### src/rtl/vtg_pkg.sv
// Shared timing definitions for the native video timing generator.
package vtg_pkg;

  localparam int unsigned VTG_DIM_WID = 16;

  typedef struct packed {
    logic [VTG_DIM_WID-1:0] h_active;
    logic [VTG_DIM_WID-1:0] h_fp;
    logic [VTG_DIM_WID-1:0] h_sync;
    logic [VTG_DIM_WID-1:0] h_bp;
    logic [VTG_DIM_WID-1:0] v_active;
    logic [VTG_DIM_WID-1:0] v_fp;
    logic [VTG_DIM_WID-1:0] v_sync;
    logic [VTG_DIM_WID-1:0] v_bp;
    logic                   hs_pol;
    logic                   vs_pol;
  } vtg_timing_t;

  localparam vtg_timing_t VTG_1080P60 = '{
    h_active: 16'd1920, h_fp: 16'd88, h_sync: 16'd44, h_bp: 16'd148,
    v_active: 16'd1080, v_fp: 16'd4,  v_sync: 16'd5,  v_bp: 16'd36,
    hs_pol: 1'b1, vs_pol: 1'b1
  };

  localparam vtg_timing_t VTG_720P60 = '{
    h_active: 16'd1280, h_fp: 16'd110, h_sync: 16'd40, h_bp: 16'd220,
    v_active: 16'd720,  v_fp: 16'd5,   v_sync: 16'd5,  v_bp: 16'd20,
    hs_pol: 1'b1, vs_pol: 1'b1
  };

  // Total extent of one dimension: active + front porch + sync + back porch.
  function automatic int unsigned vtg_total(input int unsigned active,
                                            input int unsigned fp,
                                            input int unsigned sync,
                                            input int unsigned bp);
    return active + fp + sync + bp;
  endfunction

endpackage

### src/rtl/vtg_dim_cnt.sv
// One raster dimension: wrap counter plus blank/sync decode of the next count.
module vtg_dim_cnt
  import vtg_pkg::*;
#(
  parameter int unsigned CNT_WID    = 12,
  parameter int unsigned TOTAL      = 16,
  parameter int unsigned ACTIVE     = 8,
  parameter int unsigned SYNC_START = 10,
  parameter int unsigned SYNC_END   = 13
) (
  input  logic natv_clk,
  input  logic rst,
  input  logic step,
  output logic wrap_c,
  output logic blank_next_c,
  output logic sync_next_c
);

  localparam logic [CNT_WID-1:0] LAST    = CNT_WID'(TOTAL - 1);
  localparam logic [CNT_WID-1:0] ACT_END = CNT_WID'(ACTIVE);
  localparam logic [CNT_WID-1:0] SYNC_LO = CNT_WID'(SYNC_START);
  localparam logic [CNT_WID-1:0] SYNC_HI = CNT_WID'(SYNC_END);

  logic [CNT_WID-1:0] cnt;
  logic [CNT_WID-1:0] cnt_next;

  // Next count and region decode; decoding the next value lets the parent register outputs in step with the count.
  always_comb begin
    wrap_c   = step && (cnt == LAST);
    cnt_next = cnt;
    if (step) begin
      cnt_next = (cnt == LAST) ? '0 : cnt + CNT_WID'(1);
    end
    blank_next_c = (cnt_next >= ACT_END);
    sync_next_c  = (cnt_next >= SYNC_LO) && (cnt_next < SYNC_HI);
  end

  // Count register; reset parks on the last position so the first step lands on 0.
  always_ff @(posedge natv_clk) begin
    if (rst) begin
      cnt <= LAST;
    end else begin
      cnt <= cnt_next;
    end
  end

endmodule

### src/rtl/native_vtg.sv
// Native video timing generator: raster timing bundle advanced on clock enable.
module native_vtg
  import vtg_pkg::*;
#(
  parameter int unsigned H_ACTIVE = 32'(VTG_1080P60.h_active),
  parameter int unsigned H_FP     = 32'(VTG_1080P60.h_fp),
  parameter int unsigned H_SYNC   = 32'(VTG_1080P60.h_sync),
  parameter int unsigned H_BP     = 32'(VTG_1080P60.h_bp),
  parameter int unsigned V_ACTIVE = 32'(VTG_1080P60.v_active),
  parameter int unsigned V_FP     = 32'(VTG_1080P60.v_fp),
  parameter int unsigned V_SYNC   = 32'(VTG_1080P60.v_sync),
  parameter int unsigned V_BP     = 32'(VTG_1080P60.v_bp),
  parameter bit          HS_POL   = VTG_1080P60.hs_pol,
  parameter bit          VS_POL   = VTG_1080P60.vs_pol,
  parameter int unsigned CNT_WID  = 12
) (
  input  logic               natv_clk,
  input  logic               rst,
  input  logic               ce,
  output logic               hsync,
  output logic               vsync,
  output logic               hblank,
  output logic               vblank,
  output logic               active,
  output logic               fid,
  output logic [CNT_WID-1:0] ppl,
  output logic [CNT_WID-1:0] lpf,
  output logic               sof
);

  localparam int unsigned H_TOTAL = vtg_total(H_ACTIVE, H_FP, H_SYNC, H_BP);
  localparam int unsigned V_TOTAL = vtg_total(V_ACTIVE, V_FP, V_SYNC, V_BP);

  logic h_wrap;
  logic h_blank_nxt;
  logic h_sync_nxt;
  logic v_wrap;
  logic v_blank_nxt;
  logic v_sync_nxt;

  vtg_dim_cnt #(
    .CNT_WID   (CNT_WID),
    .TOTAL     (H_TOTAL),
    .ACTIVE    (H_ACTIVE),
    .SYNC_START(H_ACTIVE + H_FP),
    .SYNC_END  (H_ACTIVE + H_FP + H_SYNC)
  ) u_hcnt (
    .natv_clk    (natv_clk),
    .rst         (rst),
    .step        (ce),
    .wrap_c      (h_wrap),
    .blank_next_c(h_blank_nxt),
    .sync_next_c (h_sync_nxt)
  );

  // Vertical steps only on a horizontal wrap, so its decode changes exactly at hcnt -> 0.
  vtg_dim_cnt #(
    .CNT_WID   (CNT_WID),
    .TOTAL     (V_TOTAL),
    .ACTIVE    (V_ACTIVE),
    .SYNC_START(V_ACTIVE + V_FP),
    .SYNC_END  (V_ACTIVE + V_FP + V_SYNC)
  ) u_vcnt (
    .natv_clk    (natv_clk),
    .rst         (rst),
    .step        (h_wrap),
    .wrap_c      (v_wrap),
    .blank_next_c(v_blank_nxt),
    .sync_next_c (v_sync_nxt)
  );

  // Output register; a vertical wrap is the only way to enter (0,0), so it drives sof and fid.
  always_ff @(posedge natv_clk) begin
    if (rst) begin
      hsync  <= !HS_POL;
      vsync  <= !VS_POL;
      hblank <= 1'b1;
      vblank <= 1'b1;
      active <= 1'b0;
      fid    <= 1'b0;
      sof    <= 1'b0;
      ppl    <= CNT_WID'(H_ACTIVE);
      lpf    <= CNT_WID'(V_ACTIVE);
    end else begin
      sof <= 1'b0;
      ppl <= CNT_WID'(H_ACTIVE);
      lpf <= CNT_WID'(V_ACTIVE);
      if (ce) begin
        hsync  <= h_sync_nxt ? HS_POL : !HS_POL;
        vsync  <= v_sync_nxt ? VS_POL : !VS_POL;
        hblank <= h_blank_nxt;
        vblank <= v_blank_nxt;
        active <= !h_blank_nxt && !v_blank_nxt;
        sof    <= v_wrap;
        if (v_wrap) begin
          fid <= !fid;
        end
      end
    end
  end

endmodule

### config.mk
export PLATFORM = ihp-sg13g2
export DESIGN_NAME = native_vtg
export DESIGN_NICKNAME = d
export VERILOG_FILES = /design/src/rtl/vtg_pkg.sv /design/src/rtl/vtg_dim_cnt.sv /design/src/rtl/native_vtg.sv
export SDC_FILE = /design/constraint.sdc
export NUM_CORES = 1
export LEC_CHECK = 0
export BUFFER_PORTS_ARGS = -buffer_cell sg13g2_buf_2
export CORE_ASPECT_RATIO = 1.1
export CORE_MARGIN = 20
export CORE_UTILIZATION = 41
export DETAILED_ROUTE_END_ITERATION = 10
export RECOVER_POWER = 25
export SLEW_MARGIN = 5
export SYNTH_ARGS = -nofsm -noshare
export SYNTH_HDL_FRONTEND = slang
export SYNTH_SLANG_ARGS = --single-unit
### constraint.sdc
create_clock -name natv_clk -period 1.8 [get_ports natv_clk]
set_input_delay 0.18 -clock natv_clk [delete_from_list [all_inputs] [get_ports natv_clk]]
set_output_delay 0.18 -clock natv_clk [all_outputs]
set_load 0.03 [all_outputs]
### ihp-sg13g2_excerpts/config.mk
# Some lines of ihp-sg13g2/config.mk
# The design's config.mk overrides what is set with ?=.
export DONT_USE_CELLS += \
sg13g2_lgcp_1 \
sg13g2_sighold \
sg13g2_slgcp_1 \
sg13g2_dfrbp_2
export IO_PLACER_V ?= Metal2
export IO_PLACER_H ?= Metal3
export CORE_MARGIN ?= 17.5
export PLACE_DENSITY ?= 0.65
export MIN_ROUTING_LAYER    ?= Metal2
export MAX_ROUTING_LAYER    ?= Metal5
### ihp-sg13g2_excerpts/tech.lef
# Some lines of ihp-sg13g2/lef/sg13g2_tech.lef
LAYER Metal2
  TYPE ROUTING ;
  DIRECTION VERTICAL ;
  PITCH 0.48 ;
  WIDTH 0.20 ;
END Metal2
LAYER Metal3
  TYPE ROUTING ;
  DIRECTION HORIZONTAL ;
  PITCH 0.42 ;
  WIDTH 0.20 ;
END Metal3
LAYER Metal4
  TYPE ROUTING ;
  DIRECTION VERTICAL ;
  PITCH 0.48 ;
  WIDTH 0.20 ;
END Metal4
LAYER Metal5
  TYPE ROUTING ;
  DIRECTION HORIZONTAL ;
  PITCH 0.42 ;
  WIDTH 0.20 ;
END Metal5
# Some lines of ihp-sg13g2/lef/sg13g2_stdcell.lef
SITE CoreSite
  CLASS CORE ;
  SIZE 0.48 BY 3.78 ;
END CoreSite
### ihp-sg13g2_excerpts/setRC.tcl
# Some lines of ihp-sg13g2/setRC.tcl
# kohm/um and pF/um, for estimates until the routed wires are extracted.
set_layer_rc -layer Metal2 -resistance 2.53519E-03 -capacitance 1.69121E-04
set_layer_rc -layer Metal3 -resistance 1.54329E-03 -capacitance 1.82832E-04
set_layer_rc -layer Metal4 -resistance 6.31424E-04 -capacitance 1.66454E-04
set_layer_rc -layer Metal5 -resistance 6.84051E-04 -capacitance 8.57431E-05
set_wire_rc -signal -resistance 2.07259E-03 -capacitance 1.73072E-04
set_wire_rc -clock -resistance 2.48603E-03 -capacitance 1.44812E-04
### ihp-sg13g2_excerpts/cells.lib
/* Parts of the Liberty data used for synthesis and timing (excerpt, values as in the source).
   Cells: for some kinds of gate, the type with the most total area after synthesis (run 1). Some
   cells of the worst setup path after synthesis (run 1) are included. Some of that path's arcs have
   their delay table, with only the index points near the path's slews and loads. Where several
   tables fit an arc's edges, the slowest sets its delay; tables that set no delay on this path are
   left out. Everything else is left out. */
/* ihp-sg13g2/lib/sg13g2_stdcell_typ_1p20V_25C.lib */
library (sg13g2_stdcell_typ_1p20V_25C) {
  delay_model : table_lookup;
  capacitive_load_unit (1,pf);
  leakage_power_unit : "1pW";
  time_unit : "1ns";
  voltage_unit : "1V";
  nom_temperature : 25;
  nom_voltage : 1.2;
  operating_conditions (sg13g2_stdcell_typ_1p20V_25C) {
    process : 1;
    temperature : 25;
    voltage : 1.2;
  }
  lu_table_template (TIMING_DELAY_7x7ds1) {
    variable_1 : input_net_transition;
    variable_2 : total_output_net_capacitance;
  }
  cell (sg13g2_buf_1) {
    area : 7.2576;
    cell_leakage_power : 110.317;
    pin (X) {
      direction : "output";
      function : "A";
      max_capacitance : 0.3;
    }
    pin (A) {
      direction : "input";
      capacitance : 0.00226339;
    }
  }
  cell (sg13g2_buf_4) {
    area : 14.5152;
    pin (X) {
      direction : "output";
      function : "A";
      max_capacitance : 1.2;
      timing () {
        related_pin : "A";
        timing_sense : positive_unate;
        timing_type : combinational;
        cell_fall (TIMING_DELAY_7x7ds1) {
          index_1 ("0.0186, 0.0966");
          index_2 ("0.001, 0.0936");
          values ( \
            "0.0624446, 0.126646", \
            "0.0998451, 0.165055" \
          );
        }
      }
    }
    pin (A) {
      direction : "input";
      capacitance : 0.00370215;
    }
  }
  cell (sg13g2_dfrbpq_1) {
    area : 48.9888;
    cell_leakage_power : 510.516;
    pin (Q) {
      direction : "output";
      function : "IQ";
      max_capacitance : 0.3;
      timing () {
        related_pin : "CLK";
        timing_sense : non_unate;
        timing_type : rising_edge;
        cell_fall (TIMING_DELAY_7x7ds1) {
          index_1 ("0.0186, 0.0966, 0.174");
          index_2 ("0.001, 0.0234");
          values ( \
            "0.154285, 0.209118", \
            "0.191894, 0.246853", \
            "0.217177, 0.272107" \
          );
        }
      }
    }
    pin (CLK) {
      direction : "input";
      capacitance : 0.00276968;
    }
    pin (D) {
      direction : "input";
      capacitance : 0.00141962;
    }
    pin (RESET_B) {
      direction : "input";
      capacitance : 0.00508666;
    }
    ff (IQ,IQN) {
      clear : "RESET_B'";
      clocked_on : "CLK";
      next_state : "D";
    }
  }
  cell (sg13g2_nand2_1) {
    area : 7.2576;
    cell_leakage_power : 81.2456;
    pin (Y) {
      direction : "output";
      function : "!(A*B)";
      max_capacitance : 0.3;
    }
    pin (A) {
      direction : "input";
      capacitance : 0.00288593;
    }
    pin (B) {
      direction : "input";
      capacitance : 0.00297812;
    }
  }
  cell (sg13g2_nand4_1) {
    area : 10.8864;
    pin (Y) {
      direction : "output";
      function : "!(A*B*C*D)";
      max_capacitance : 0.3;
      timing () {
        related_pin : "D";
        timing_sense : negative_unate;
        timing_type : combinational;
        cell_rise (TIMING_DELAY_7x7ds1) {
          index_1 ("0.0186, 0.0966");
          index_2 ("0.001, 0.0234, 0.039");
          values ( \
            "0.0341768, 0.100116, 0.144279", \
            "0.0675785, 0.143957, 0.188561" \
          );
        }
      }
    }
    pin (A) {
      direction : "input";
      capacitance : 0.00287103;
    }
    pin (B) {
      direction : "input";
      capacitance : 0.00301034;
    }
    pin (C) {
      direction : "input";
      capacitance : 0.00302907;
    }
    pin (D) {
      direction : "input";
      capacitance : 0.00299934;
    }
  }
  cell (sg13g2_o21ai_1) {
    area : 9.072;
    pin (Y) {
      direction : "output";
      function : "!((A1+A2)*B1)";
      max_capacitance : 0.3;
      timing () {
        related_pin : "B1";
        timing_sense : negative_unate;
        timing_type : combinational;
        when : "(!A1 * A2)";
        cell_fall (TIMING_DELAY_7x7ds1) {
          index_1 ("0.0966, 0.174");
          index_2 ("0.001, 0.0234, 0.039");
          values ( \
            "0.0513187, 0.164905, 0.230136", \
            "0.0623565, 0.198658, 0.268314" \
          );
        }
      }
    }
    pin (A1) {
      direction : "input";
      capacitance : 0.00337155;
    }
    pin (A2) {
      direction : "input";
      capacitance : 0.0033406;
    }
    pin (B1) {
      direction : "input";
      capacitance : 0.00320963;
    }
  }
  cell (sg13g2_or4_1) {
    area : 14.5152;
    pin (X) {
      direction : "output";
      function : "(A+B+C+D)";
      max_capacitance : 0.3;
      timing () {
        related_pin : "A";
        timing_sense : positive_unate;
        timing_type : combinational;
        cell_fall (TIMING_DELAY_7x7ds1) {
          index_1 ("0.0186, 0.0966");
          index_2 ("0.001, 0.0234, 0.039");
          values ( \
            "0.186325, 0.273292, 0.314355", \
            "0.21251, 0.299456, 0.341238" \
          );
        }
      }
    }
    pin (A) {
      direction : "input";
      capacitance : 0.00258785;
    }
    pin (B) {
      direction : "input";
      capacitance : 0.00249715;
    }
    pin (C) {
      direction : "input";
      capacitance : 0.00246439;
    }
    pin (D) {
      direction : "input";
      capacitance : 0.00238229;
    }
  }
}
==> Cells and area after synthesis (run 1), for the excerpt's cell types <==
{ "synth_cells_by_type": {"columns": ["cell", "n", "total_area_um2"], "rows": [
  ["dfrbpq_1", 31, 1518.7],
  ["buf_1", 31, 225.0],
  ["nand2_1", 22, 159.7],
  ["o21ai_1", 17, 154.2],
  ["nand4_1", 12, 130.6],
  ["or4_1", 4, 58.1],
  ["buf_4", 2, 29.0],
  ["other types (25)", 116, 1172.0],
  ["all cells", 235, 3447.3]
]} }

==> Cell delays on the worst setup path before layout (run 1) <==
OpenSTA, ideal clock, no wires.
{ "synth_path_start": {"path_kind": "register to register", "launch_clk_at_ns": 0.0000} }
{ "synth_arcs": {"columns": ["cell", "pins", "edges", "input_transition_ns", "load_cap_pF", "arc_delay_ns", "out_arrival_ns"], "rows": [
  ["dfrbpq_1", "CLK -> Q", "rise -> fall", 0.0000, 0.0136, 0.1762, 0.1762],
  ["or4_1", "A -> X", "fall -> fall", 0.0507, 0.0105, 0.2341, 0.4104],
  ["or4_1", "B -> X", "fall -> fall", 0.0661, 0.0036, 0.2074, 0.6177],
  ["buf_4", "A -> X", "fall -> fall", 0.0439, 0.0218, 0.0891, 0.7068],
  ["or4_1", "B -> X", "fall -> fall", 0.0323, 0.0030, 0.1936, 0.9004],
  ["a221oi_1", "A2 -> Y", "fall -> rise", 0.0420, 0.0064, 0.1761, 1.0765],
  ["o21ai_1", "B1 -> Y", "rise -> fall", 0.1498, 0.0029, 0.0697, 1.1462],
  ["nand4_1", "D -> Y", "fall -> rise", 0.0524, 0.0061, 0.0646, 1.2108],
  ["and2_1", "A -> X", "rise -> rise", 0.0627, 0.0014, 0.0858, 1.2966]
]} }
{ "synth_capture": {"arrival_ns": 1.2966, "required_time_ns": 1.6838, "setup_slack_ns": 0.3872} }

==> results of run 1 <==
==> layer usage <==
metal / wire length, um / global-route usage / share of wire / vias to the layer above
Metal5: 0 / 0 / 0 / -
Metal4: 78 / 0 / 0.013 / 0
Metal3: 2790 / 0.0841 / 0.48 / 18
Metal2: 3000 / 0.120 / 0.51 / 688
Metal1: - / - / - / 850
==> synth_stat cells, drive strengths merged, types with 5 or more instances <==
master	number
and2	8
dfrbpq	31
nand4	12
a21oi	11
xor2	7
nor2	22
buf	34
xnor2	11
nand2	22
o21ai	17
nor3	7
and4	5
nor2b	6
nand3	5
inv	8
==> power by group <==
group / switching, uW / internal, uW
Clock: 159 / 184
Sequential: 38.7 / 983
Combinational: 209 / 113
==> registers in the layout (all words and copies together), names as in the netlist <==
| register | flops |
|---|---|
| u_hcnt.cnt | 12 |
| u_vcnt.cnt | 12 |
| active | 1 |
| fid | 1 |
| hblank | 1 |
| hsync | 1 |
| sof | 1 |
| vblank | 1 |
| vsync | 1 |
==> stage by stage <==
| stage | setup slack (ns) | hold WS [ns] | total power [uW] | instances | utilization |
|---|---|---|---|---|---|
| floorplan | 0.387 | 0.298 | 1290 | 288 | - |
| global placement | 0.180 | 0.272 | 1350 | 275 | 0.474 |
| detailed placement | 0.158 | 0.277 | 1350 | 275 | 0.474 |
| CTS | 0.143 | 0.106 | 1700 | 285 | 0.491 |
| global route | 0.0106 | 0.136 | 1770 | 285 | 0.490 |
| finish | 0.130 | 0.147 | 1690 | 285 | 0.490 |
==> cell type report <==
class | instances | area [sq um] | area share
tie | 55 | 399 | 0.103
clock inverter | 1 | 5.44 | 0.00141
clock buffer | 9 | 131 | 0.0339
multi-input combinational | 160 | 1610 | 0.417
inverter | 8 | 43.5 | 0.0113
timing repair buffer | 21 | 154 | 0.0400
sequential | 31 | 1520 | 0.394
==> layout by cell type, fill, tap and decap left out <==
cell type,netlist,layout
tiehi,1,39
dfrbpq_1,31,31
nand2_1,22,22
nor2_1,22,22
buf_1,31,20
o21ai_1,17,17
tielo,1,16
nand4_1,12,12
xnor2_1,11,11
a21oi_1,11,11
inv_1,8,9
buf_4,2,9
and2_1,8,8
nor3_1,7,7
xor2_1,7,7
nor2b_1,6,6
and4_1,5,5
nand3_1,5,5
or4_1,4,4
nand2b_1,4,4
nor4_1,3,3
or2_1,3,3
nand3b_1,2,2
and3_1,2,2
a22oi_1,2,2
a221oi_1,2,2
nor4_2,1,1
and3_2,1,1
a21o_1,1,1
or3_1,1,1
mux2_1,1,1
buf_2,1,1
==> worst min-delay path, delay by kind of cell <==
| family | cells | cell delay, ns |
|---|---|---|
| simple gates | 2 | 0.09 |
| buf+inv | 1 | 0.07 |
==> kinds of logic (layout without fill, tap and decap cells) <==
| family | after synthesis | after routing | share of synthesized area |
|---|---|---|---|
| compound gates | 33 | 33 | 0.0921 |
| xor+xnor | 18 | 18 | 0.0758 |
| simple gates | 108 | 108 | 0.293 |
| flops | 31 | 31 | 0.441 |
| buf+inv | 42 | 39 | 0.0889 |
| mux | 1 | 1 | 0.00526 |
| other cells | 2 | 55 | 0.00421 |
==> worst paths after layout <==
path,startpoint,to,slack [ns],cells past startpoint
worst max register to register,u_hcnt.cnt[0]$_SDFF_PP1_,vsync$_SDFFE_PP0P_,0.13,8
worst max-delay path,u_hcnt.cnt[0]$_SDFF_PP1_,vsync$_SDFFE_PP0P_,0.13,8
worst min register to register,active$_SDFFE_PP0P_,active$_SDFFE_PP0P_,0.28,2
worst min-delay path,ce,sof$_SDFF_PP0_,0.15,3
==> metrics.txt, run 1 <==
row count 24; synthesis warning total 1; Seq/Total Area, Yosys 0.441; starting density of the core 0.437; largest net degree at the start of global routing 9; routed wire length 5870 um; I/O Buffers 9; syn avg cell area between 10 and 15 sq um; ANT cells 0; Final Hold Vio Count 0; fin crit share 0.928; CP bufs+invs 1; total die area 17,400 sq um; Placer Congestion 0.498; Lkg Pwr 0.260 uW; first-pass GRT wire length 9300 um; htree depth 3; Worst EP arrival about 1.8 ns; vias post-DR around 1,600; Clock Root Buffer buf_4; Iter 0 DRT Violations 97; share of post-route cells with drive strength above 1 0.0421; Worst EP required 1.89 ns; Area after DPL 3740 sq um; number of distinct library cells after synthesis 32; Reg clk slew, reported paths 0.04 ns; TritonCTS buffer count 9; Hold WC Path Type input port to flop; Yosys top cell area share 0.441; Tmin final 1.67 ns; Core ar. a little under 8000 sq um; vias in the first global route between 1,500 and 2,000; max incr delay on CP 0.36 ns; max-fanout violation count 0; post-route ant nets 0; maximum fanout along the worst path 8; Worst Max-Slew Pin Slew 0.323 ns; CP Class flop to flop; Synth Cell Area approximately 3400 sq um; Post-CTS Resized 0; Worst path top cell family by delay simple AND/OR/NAND/NOR gates; Synth Flop Type dfrbpq_1; Post-CTS Setup Bufs 0; Area contributors post-synth dfrbpq_1 44%, buf_1 6.5%, nand2_1 4.6%; crit path cell chain nand4_1, or4_1, buf_1, o21ai_1, nand4_1, nand4_1, a21oi_1, o21ai_1; Seq cells post-synth 31; Cell Pwr Density 437 nW/um^2; gr ovfl total 0; hold_buf cts 0; setup_tns 0 ns; Slowest-stage cell, CP or4_1; clk buf depth 2; Setup crit start kind flop; DRC viols 0; Setup crit end kind flop; CTS Sinks 31; status finished clean; GR Util All Layers 0.0500; Via density 5.46; Post-Synthesis Cells 235; NumNets Final ~290; num tapcells 0; Die X-Extent 127 um; Final Cell Area 3860 sq um; CTS tree built; io pins 34; DR WL/cell 20.6 um; Fmax around 0.6 GHz; Area Overhead vs Synth 11.9%; Worst slew margin 0.871; initial antenna violation count 0; RSZ-0062 raised after global routing false; Pins Over Slew Limit 0; post-synth top area cell dfrbpq_1; Max Cap Viol 0; die height approximately 140 um; drt pass-1 iters 4; VDD IR max slightly above 3 mV; final setup vio count 0; Worst-Skew Late Latency 0.22 ns; DPL Wire Length 4640 um; most frequent CP cell nand4_1; FILL cells 490; Max Clock Skew roughly 0.0024 ns
Note: power is estimated with default switching activity, not from simulation.
==> run 2: changes to the inputs <==
- CORE_ASPECT_RATIO: 1.1 -> unset
- CTS_CLUSTER_SIZE: unset -> 5
==> run 2 against run 1 <==
Clock skew up 0.0042 ns. Die area about the same. Highest routed layer unchanged. Via count up 2.5%. Clock power about the same. Non-clock buffer count down 2.
==> metrics.txt, run 2 (synthesized netlist as in run 1, its figures left out) <==
status finished clean; NumNets Final 287 (-0.69%); Worst EP required 1.88 ns (about the same); io pins 34 (unchanged); Sequential Area 1520 sq um (unchanged); TritonCTS buffer count 9 (unchanged); Reg clk slew, reported paths 0.04 ns (about the same); Via density 5.64 (+3.2%); Worst Max-Slew Pin Slew 0.256 ns (-0.0668 ns); DP Worst Slack 0.175 ns (+0.0168 ns); die height 132 um (-3.3%); VDD IR max 1.82 mV (-40%); final setup vio count 0 (unchanged); FILL cells 484 (-1.2%); drt pass-1 iters 4 (unchanged); Die X-Extent 132 um (+3.3%); DRC viols 0 (unchanged); Setup crit start kind flop; most frequent cells in the layout 39 x tiehi, 31 x dfrbpq_1, 22 x nand2_1, 22 x nor2_1; Clock Root Buffer buf_4; RSZ-0062 raised after global routing false; post-route ant nets 0 (unchanged); Iter 0 DRT Violations 77 (-21%); CP Class flop to flop; htree depth 3 (unchanged); hold_buf cts 0 (unchanged); final setup margin 0.143 ns (+0.0135 ns); DPL Wire Length 4860 um (+4.7%); share of post-route cells with drive strength above 1 0.0495 (+0.00736); maximum fanout along the worst path 7 (-1); setup_tns 0 ns (unchanged); clk buf depth 2 (unchanged); I/O Buffers 9 (unchanged); worst r2r path cells 7 (-1); Lkg Pwr 0.264 uW (+1.5%); Worst slew margin 0.898 (+0.0266); num tapcells 0 (unchanged); GR Util All Layers 0.0505 (+0.000479); CTS Sinks 31 (unchanged); Hold WC Path Type input port to flop; vias post-DR 1,595 (+2.5%); routed wire length 6040 um (+2.9%); CTS tree built; hold path depth 2 (-1); Tmin final 1.66 ns (-0.0135 ns); Max Cap Viol 0 (unchanged); Worst-Skew Late Latency 0.22 ns (about the same); Placer Congestion 0.508 (+2.1%); largest net degree at the start of global routing 9 (unchanged); ANT cells 0 (unchanged); Fmax 0.604 GHz (+0.82%); most common cell after layout, fill and taps aside tiehi; Cell Pwr Density 437 nW/um^2 (about the same); hold slack 0.163 ns (+0.0157 ns); DR WL/cell 21.4 um (+3.6%); final core occ 0.487 (-0.00291); total die area 17,300 sq um (about the same); starting density of the core 0.435 (-0.00260); multi-input logic area 1610 sq um (+0.45%); vias in the first global route 1,646 (+1.9%); Worst EP arrival 1.74 ns (-0.02 ns); Final Hold Vio Count 0 (unchanged); row count 23 (-4.2%); initial antenna violation count 0 (unchanged); fin crit share 0.920 (-0.00752); max-fanout violation count 0 (unchanged); Max Clock Skew 0.00660 ns (+0.00416 ns); first-pass GRT wire length 9720 um (+4.6%); Core ar. 7930 sq um (+0.60%); gr ovfl total 0 (unchanged); Area Overhead vs Synth 11.9% (unchanged); Pins Over Slew Limit 0 (unchanged); Setup crit end kind flop; top flop regs u_hcnt.cnt x12, u_vcnt.cnt x12
## run 2: timing repair
action / in CTS / in global routing
gates resized for setup: 0 / 1
setup buffers: 0 / 0
setup endpoints to repair: 0 / 1
## run 2: path summary, 6_finish.rpt
kind                                 start                       end  slack [ns]
setup / recovery  u_hcnt.cnt[0]$_SDFF_PP1_       active$_SDFFE_PP0P_        0.14
hold reg to reg        active$_SDFFE_PP0P_       active$_SDFFE_PP0P_        0.28
hold / removal                         rst  u_vcnt.cnt[3]$_SDFF_PP0_        0.16
setup reg to reg  u_hcnt.cnt[0]$_SDFF_PP1_       active$_SDFFE_PP0P_        0.14
## run 2: layout make-up
class                           count  area share
Tie cell                           55       0.103
Clock inverter                      1     0.00141
Sequential cell                    31       0.394
Inverter                            8      0.0113
Clock buffer                        9      0.0339
Timing Repair Buffer               19      0.0381
Multi-Input combinational cell    160       0.418
## run 2: layer usage
layer	up-vias	global-route usage	routed length, um
Metal2	707	0.116	2860
Metal4	0	0	206
Metal1	847	-	-
Metal3	41	0.0889	2970
Metal5	-	0	0
## run 2: per-stage QoR
stage,total power [uW],std cells,cell area [sq um]
after detailed placement,1350,273,3730
after floorplan,1290,288,3830
final,1690,283,3860
after global routing,1770,283,3860
after CTS,1700,283,3870
after global placement,1360,273,3730
## run 2: critical path, cell delays in order, from the launching register on
cell      delay, ns
dfrbpq_1       0.25
and3_2         0.20
nand4_1        0.24
nor3_1         0.25
mux2_1         0.23
o21ai_1        0.09
nand4_1        0.16
o21ai_1        0.11
## run 2: report_power, final
group	switching, uW	internal (uW)	total (uW)
Clock	156	184	340
Sequential	42.3	983	1030
Combinational	207	114	321
Total	405	1280	1690
